$ cat src/rtl/sdram_port_arbiter.sv
// Three-port SDRAM request arbiter. Port 0 (video DMA) has fixed priority.
// Ports 1 (CPU) and 2 (auxiliary) share the remaining slots round-robin.
// A starvation counter forces a port-1/2 grant after STARVE_LIMIT
// consecutive port-0 grants that were made while port 1 or 2 was waiting.
// Each transaction is latched into the ctl_* registers and held until the
// controller acks. The requester is then acked one cycle later.
module sdram_port_arbiter #(
    parameter int ADDR_W       = 24,
    parameter int STARVE_LIMIT = 8
) (
    input  logic              clk,
    input  logic              reset,

    input  logic              req0,
    input  logic              wr0,
    input  logic [ADDR_W-1:0] addr0,
    input  logic [15:0]       wdata0,
    input  logic [1:0]        bsel0,
    output logic              ack0,

    input  logic              req1,
    input  logic              wr1,
    input  logic [ADDR_W-1:0] addr1,
    input  logic [15:0]       wdata1,
    input  logic [1:0]        bsel1,
    output logic              ack1,

    input  logic              req2,
    input  logic              wr2,
    input  logic [ADDR_W-1:0] addr2,
    input  logic [15:0]       wdata2,
    input  logic [1:0]        bsel2,
    output logic              ack2,

    output logic [15:0]       rdata,

    output logic              ctl_req,
    output logic              ctl_wr,
    output logic [ADDR_W-1:0] ctl_addr,
    output logic [15:0]       ctl_wdata,
    output logic [1:0]        ctl_bsel,
    input  logic              ctl_ack,
    input  logic [15:0]       ctl_rdata
);

    typedef enum logic [1:0] {
        IDLE,
        BUSY,
        DONE
    } state_t;

    localparam logic [3:0] LIMIT = 4'(STARVE_LIMIT);

    state_t            state, state_nx;
    logic [1:0]        gnt, gnt_nx;
    logic              rr_ptr, rr_ptr_nx;         // 0: port 1 preferred, 1: port 2 preferred
    logic [3:0]        starve_cnt, starve_cnt_nx;

    logic              ctl_req_nx, ctl_wr_nx;
    logic [ADDR_W-1:0] ctl_addr_nx;
    logic [15:0]       ctl_wdata_nx;
    logic [1:0]        ctl_bsel_nx;
    logic              ack0_nx, ack1_nx, ack2_nx;
    logic [15:0]       rdata_nx;

    logic              others_req;
    logic              pick2;
    logic              take0;

    // Winner selection from the sampled request lines
    always_comb begin
        others_req = req1 | req2;
        if (req1 && req2) begin
            pick2 = rr_ptr;
        end else begin
            pick2 = req2;
        end
        take0 = req0 && !(others_req && (starve_cnt == LIMIT));
    end

    // Next-state and next-register-value logic
    always_comb begin
        state_nx      = state;
        gnt_nx        = gnt;
        rr_ptr_nx     = rr_ptr;
        starve_cnt_nx = starve_cnt;
        ctl_req_nx    = ctl_req;
        ctl_wr_nx     = ctl_wr;
        ctl_addr_nx   = ctl_addr;
        ctl_wdata_nx  = ctl_wdata;
        ctl_bsel_nx   = ctl_bsel;
        ack0_nx       = 1'b0;
        ack1_nx       = 1'b0;
        ack2_nx       = 1'b0;
        rdata_nx      = rdata;

        case (state)
            IDLE: begin
                if (req0 || req1 || req2) begin
                    state_nx   = BUSY;
                    ctl_req_nx = 1'b1;
                    if (take0) begin
                        gnt_nx       = 2'd0;
                        ctl_wr_nx    = wr0;
                        ctl_addr_nx  = addr0;
                        ctl_wdata_nx = wdata0;
                        ctl_bsel_nx  = bsel0;
                        if (!others_req) begin
                            starve_cnt_nx = '0;
                        end else if (starve_cnt != LIMIT) begin
                            starve_cnt_nx = starve_cnt + 4'd1;
                        end
                    end else if (pick2) begin
                        gnt_nx        = 2'd2;
                        ctl_wr_nx     = wr2;
                        ctl_addr_nx   = addr2;
                        ctl_wdata_nx  = wdata2;
                        ctl_bsel_nx   = bsel2;
                        rr_ptr_nx     = 1'b0;
                        starve_cnt_nx = '0;
                    end else begin
                        gnt_nx        = 2'd1;
                        ctl_wr_nx     = wr1;
                        ctl_addr_nx   = addr1;
                        ctl_wdata_nx  = wdata1;
                        ctl_bsel_nx   = bsel1;
                        rr_ptr_nx     = 1'b1;
                        starve_cnt_nx = '0;
                    end
                end
            end
            BUSY: begin
                if (ctl_ack) begin
                    state_nx   = DONE;
                    ctl_req_nx = 1'b0;
                    rdata_nx   = ctl_rdata;
                    ack0_nx    = (gnt == 2'd0);
                    ack1_nx    = (gnt == 2'd1);
                    ack2_nx    = (gnt == 2'd2);
                end
            end
            DONE: begin
                state_nx = IDLE;
            end
            default: begin
                state_nx = IDLE;
            end
        endcase
    end

    // State and output registers with synchronous reset
    always_ff @(posedge clk) begin
        if (reset) begin
            state      <= IDLE;
            gnt        <= '0;
            rr_ptr     <= 1'b0;
            starve_cnt <= '0;
            ctl_req    <= 1'b0;
            ctl_wr     <= 1'b0;
            ctl_addr   <= '0;
            ctl_wdata  <= '0;
            ctl_bsel   <= '0;
            ack0       <= 1'b0;
            ack1       <= 1'b0;
            ack2       <= 1'b0;
            rdata      <= '0;
        end else begin
            state      <= state_nx;
            gnt        <= gnt_nx;
            rr_ptr     <= rr_ptr_nx;
            starve_cnt <= starve_cnt_nx;
            ctl_req    <= ctl_req_nx;
            ctl_wr     <= ctl_wr_nx;
            ctl_addr   <= ctl_addr_nx;
            ctl_wdata  <= ctl_wdata_nx;
            ctl_bsel   <= ctl_bsel_nx;
            ack0       <= ack0_nx;
            ack1       <= ack1_nx;
            ack2       <= ack2_nx;
            rdata      <= rdata_nx;
        end
    end

endmodule

$ cat config.mk
export PLATFORM = ihp-sg13g2
export DESIGN_NAME = sdram_port_arbiter
export DESIGN_NICKNAME = d
export VERILOG_FILES = /design/src/rtl/sdram_port_arbiter.sv
export SDC_FILE = /design/constraint.sdc
export NUM_CORES = 1
export LEC_CHECK = 0
export BUFFER_PORTS_ARGS = -buffer_cell sg13g2_buf_2
export CAP_MARGIN = 15
export CORE_ASPECT_RATIO = 0.9
export CORE_UTILIZATION = 50
export CTS_CLUSTER_SIZE = 6
export DETAILED_ROUTE_END_ITERATION = 16
export GPL_TIMING_DRIVEN = 0
export PLACE_DENSITY = 0.83
export RECOVER_POWER = 100
export SYNTH_ARGS = -nofsm -noshare
export SYNTH_HDL_FRONTEND = slang
export SYNTH_SLANG_ARGS = --single-unit
export TNS_END_PERCENT = 10
$ cat constraint.sdc
create_clock -name clk -period 1.4 [get_ports clk]
set_clock_uncertainty 0.1 [all_clocks]
set_input_delay 0.28 -clock clk [delete_from_list [all_inputs] [get_ports clk]]
set_output_delay 0.28 -clock clk [all_outputs]
set_load 0.05 [all_outputs]
# == After elaboration in Yosys (flattened, before gate mapping) ==
# Index checks and enable logic that the tools add are counted.
# Widths: inputs -> output; s select.
# word_totals
reg_bits,72
input_bits,151
out_inout_bits,63
elab_cells,63
# op_classes
addsub,1
n_eq_ne,8
muxes,21
bitwise,4
n_reduce_logical,16
# op_table
op,count
$mux 24,2
$mux 16,2
$mux 2,6
$mux 4,3
$reduce_and 3->1,3
$mux 1,6
$reduce_and 2->1,3
$add 4x1->4 const B,1
$eq 2x1->1 const B,2
$eq 4x4->1 const B,1
$logic_not 2->1,2
$ne 2x2->1 const B,2
$ne 4x4->1 const B,1
$pmux 2 s2,1
$logic_and 1x1->1,3
$ne 3x2->1 const B,1
$not 1->1,3
$reduce_or 3->1,1
$eq 2x2->1 const B,1
$logic_or 1x1->1,2
$pmux 1 s2,1
$reduce_bool 2->1,1
$logic_not 1->1,1
$or 1x1->1,1

# == Depth between registers and ports, before layout ==
# logic_depth
ltp_word,6
ltp_mapped,8
ltp_nobuf,5

# == Least setup slack after synthesis ==
# No wires, ideal clock.
# synth_timing
path_kind,input to register
startpoint,in req1
endpoint,reg ctl_addr[0]
setup_ps,138
arrival_time_ps,947
required_ps,1162
path_slack_ps,215
cell_stages,7
n_path_buf,2
path_cell_list,or2_2 > nand3_1 > nand2_1 > buf_8 > buf_8 > mux2_1 > a221oi_1
# synth_via
elab_chain_cells,5
word_cells_on_any_way,11
classes_between,3 x mux; 1 x bitwise; 7 x reduce/logical
# synth_rtl
element,line_no,source
start: declaration,21,"input logic req1,"
$or 1x1->1,72,others_req = req1 | req2;
$logic_and 1x1->1,78,take0 = req0 && !(others_req && (starve_cnt == LIMIT));
$logic_not 1->1,78,
$logic_and 1x1->1,78,
$mux 24,102,if (take0) begin
end signal: assignment,174,ctl_addr <= ctl_addr_nx;
end: declaration,39,"output logic [ADDR_W-1:0] ctl_addr,"
# Several ways; a longest one is shown, not always the timed one.
# A chain may end at the register's enable or synchronous reset.

# == Worst setup path after layout ==
# layout_timing
startpoint,reg starve_cnt[0]
endpoint,reg ctl_wdata[15]
# layout_via
elab_chain_cells,5
# layout_rtl
element,line_no,source
start: declaration,57,"logic [3:0] starve_cnt, starve_cnt_nx;"
start signal: assignment,171,starve_cnt <= starve_cnt_nx;
$eq 4x4->1,78,
$logic_and 1x1->1,78,
$logic_not 1->1,78,
$logic_and 1x1->1,78,
$mux 16,102,
end signal: assignment,175,ctl_wdata <= ctl_wdata_nx;
end: declaration,40,"output logic [15:0] ctl_wdata,"
# Every way passes these cells.

==> impl_results.md <==
* Status: complete, but fails checks
* Failing checks: fanout limit, setup timing
* Seq/Total Area, Yosys at ~45%
* Diodes inserted at 0
* Placed cell area at ~11000 um^2
* Hold/Removal Path Class: input pin to register
* Yosys warnings at 1
* Die area at around 26000 um^2
* Layout cell share with drive strength beyond 1 at 27.6%
* R2r setup slk at -0.005 ns
* Post-DRT Antenna Nets at 0
* Via/cell ratio at roughly 5.4
* Input/output buffers at 212
* Post-route cell area at approximately 11000 um^2
* Total power at between 5 and 6 mW
* Metal4 Resource Use GR at 0%
* Worst Hold End: state[1]
* Root buf cell: buf_4
* Seq cells post-synth at between 70 and 80
* Placement-stage worst setup slack at -0.564 ns
* Tap Count at 0
* Clk sinks at between 70 and 80
* RD Place Congestion at ~0.59
* Area leader, netlist: dfrbpq_1
* Worst setup path class: register to register
* Initial antenna violation count at 0
* Die Y at about 150 um
* Site row count at 31
* WL final at 21200 um
* Congestion Overflow GR at 0
* # DRC at 0
* Initial DRC count at 279
* Tightest Pin Transition at approximately 0.25 ns
* WP data required at 1.50 ns
* Critical path, cell by cell: buf_8, nor2b_2, and3_1, buf_8, buf_8, buf_8, buf_4, o21ai_1, a221oi_1, nor3_2
* CP Max Fanout at 8
* Ports at 214
* Max-fanout violation count at 1
* Largest cells by area after synthesis: dfrbpq_1 (45%), a221oi_1 (7.9%), buf_8 (6.6%), nand2_1 (6.4%), a21oi_1 (5.7%)
* Top cell by count, worst path: buf_8
* Cell variety after synth at 28
* HP Start: reset
* Avg Cell Area, Syn at between 15 and 20 um^2
* Max clock buf depth at 2
* Min-Delay Path Depth at 2
* Worst stage delay on the critical path at roughly 0.22 ns
* Busiest layer in global routing: Metal2
* Initial Util at between 50% and 60%
* GRT Util Overall at between 10 and 15%
* TritonCTS Buffers at 17
* Yosys top cell area share at between 40 and 50%
* Final count of negative-setup-slack endpoints at 1
* Global-route wire length before repair at approximately 32000 um
* Core Box Area at roughly 15000 um^2
* Layout area overhead at 42.2%
* Max Transition Viols Final at 0
* DR vias at around 4600
* Max-slew headroom at roughly 90%
* Crit share post-route at 100%
* DR WL Metal4 at ~750 um
* Worst R2R Start: starve_cnt[0]
* Wire length on Metal2 at about 11000 um
* Worst hold margin at roughly 0.015 ns
* Largest net degree at the start of global routing at 17
* Mapped Area at a little under 8000 um^2
* # fillers at roughly 750
* Critical Path AT at ~1.5 ns
* R2R Path End: ctl_wdata[15]
* Metal3 WL post-DR at 9480 um
* Clock Latency Late Sink at about 0.32 ns
* Final hold vios at 0
* Clock slew at reported path FFs at around 0.030 ns
* Unrepaired setup endpoints after global routing: true
* Inst Count DP at slightly above 800
* Synth Instances at approximately 500
* Number of global-route vias before repair at between 4000 and 5000
* Htree depth at 4
* Mean routed wirelength per cell at roughly 25 um
* Setup crit start kind: register
* Leakage at roughly 340 nW
* Maxcap violations at 0
* Worst VDD drop at 9280 uV
* Post-route setup slack at -0.00502 ns
* GR Util Metal2 at 27.1%
* F_max at 0.712 GHz
* # hold bufs at CTS at 0
* TritonCTS clock tree: done
* Die W at 167 um
* Type of destination of the critical path: register
* Final nets at 1000
* Worst-case reg-to-reg path depth at 10
* Post-Layout Cell Count at approximately 860
* Metal3 GRT Util at 17.1%
* Minimum clock period at 1.41 ns
* CP max-delay cell: a221oi_1
* P per Cell Area at 512 nW/um^2
* DR pass1 iterations at 4
* Hpwl dp at between 15000 and 20000 um
-- layout make-up --
| type | instances | area (um^2) | area share (%) |
|---|---|---|---|
| plain buffers | 45 | 780 | 6.95 |
| clock buffers | 17 | 392 | 3.49 |
| clock inverters | 8 | 43.5 | 0.388 |
| inverters | 70 | 381 | 3.39 |
| multi-input cells | 313 | 3250 | 28.9 |
| flip-flops and latches | 72 | 3530 | 31.5 |
| tie cells | 72 | 523 | 4.65 |
| repair buffers | 258 | 2330 | 20.8 |
-- routing by layer --
layer	vias up	part of all wire, %
Metal5	-	0
Metal4	0	3.5
Metal3	128	45
Metal2	2125	52
Metal1	2394	-
-- layout by cell type (no fill, tap or decap), types with 9 or more instances in the layout --
cell type	count
a21oi_1	50
nand3_1	21
tiehi	72
nand2_1	68
nor2_1	21
inv_1	78
dfrbpq_1	68
buf_2	161
buf_1	106
nor3_1	11
nor3_2	9
a221oi_1	43
buf_8	42
mux2_1	25
o21ai_1	39
-- power by group --
part,switching (mW),total (mW),internal (mW)
Sequential,0.0567,3.07,3.01
Combinational,0.746,1.23,0.488
Clock,0.569,1.44,0.876
Total,1.37,5.75,4.38
-- registers in the layout, summed over array words and instances (netlist names) --
register,flops
state,2
ack1,1
ctl_wdata,16
rdata,16
ctl_bsel,2
ctl_req,1
ack0,1
ctl_wr,1
starve_cnt,4
ack2,1
ctl_addr,24
rr_ptr,1
gnt,2
-- per-stage QoR --
stage,utilization [%],setup TNS [ns]
2_1_floorplan,-,0
3_3_place_gp,66.8,0
3_5_place_dp,68.6,-14.60
4_1_cts,72.2,0
5_1_grt,72.6,-1.04
6_report,72.6,-0.00502
-- repair_timing --
action,CTS,global route
gates resized for setup,26,21
pin swaps,16,13
setup endpoints to repair,44,45
setup buffers,2,6
-- cells in the mapped netlist --
cell type and number:
nor2b_2 1, buf_1 12, nor3_1 11, nor2_2 1, tiehi 1, a22oi_1 1
nor2_1 22, dfrbpq_1 72, buf_16 1, nor3_2 9, buf_8 22, o21ai_1 39
nand3_1 21, buf_2 8, inv_1 70, nand2_1 70, nand2b_1 5, nor2b_1 2
a21oi_1 50, nor4_1 3, mux2_1 25, or2_2 2, and3_1 2, buf_4 2
a21o_1 1, a21oi_2 1, a221oi_1 43, and2_1 4
-- cell families (layout without fill, tap and decap cells) --
family / Yosys count / count (layout) / share of synthesized area, %
AO/OA/AOI/OAI: 135 / 135 / 18.6
AND/OR/NAND/NOR: 153 / 153 / 16.6
buffers and inverters: 115 / 398 / 14.4
flip-flops: 72 / 72 / 44.6
other: 1 / 72 / 0.0919
multiplexers: 25 / 25 / 5.74
-- how the worst max path moves through the flow --
| stage | to | depth (start not counted) | slack [ns] | from |
|---|---|---|---|---|
| finish | ctl_wdata[15] | 10 | -0.005 | starve_cnt[0] |
| global route | ctl_addr[12] | 8 | -0.06 | state[0] |
| CTS | ctl_addr[12] | 9 | 0.003 | starve_cnt[0] |
| detailed placement | ctl_wdata[15] | 11 | -0.56 | req1 |
| global placement | ctl_addr[7] | 7 | 0.02 | req2 |
| floorplan | ctl_addr[0] | 7 | 0.21 | req1 |
-- critical path, delay by kind of cell, from the launching register on --
family	cells	cell delay (ns)
flops	1	0.18
buf+inv	5	0.42
compound gates	2	0.30
simple gates	3	0.28
(Power assumes the default switching activity.)
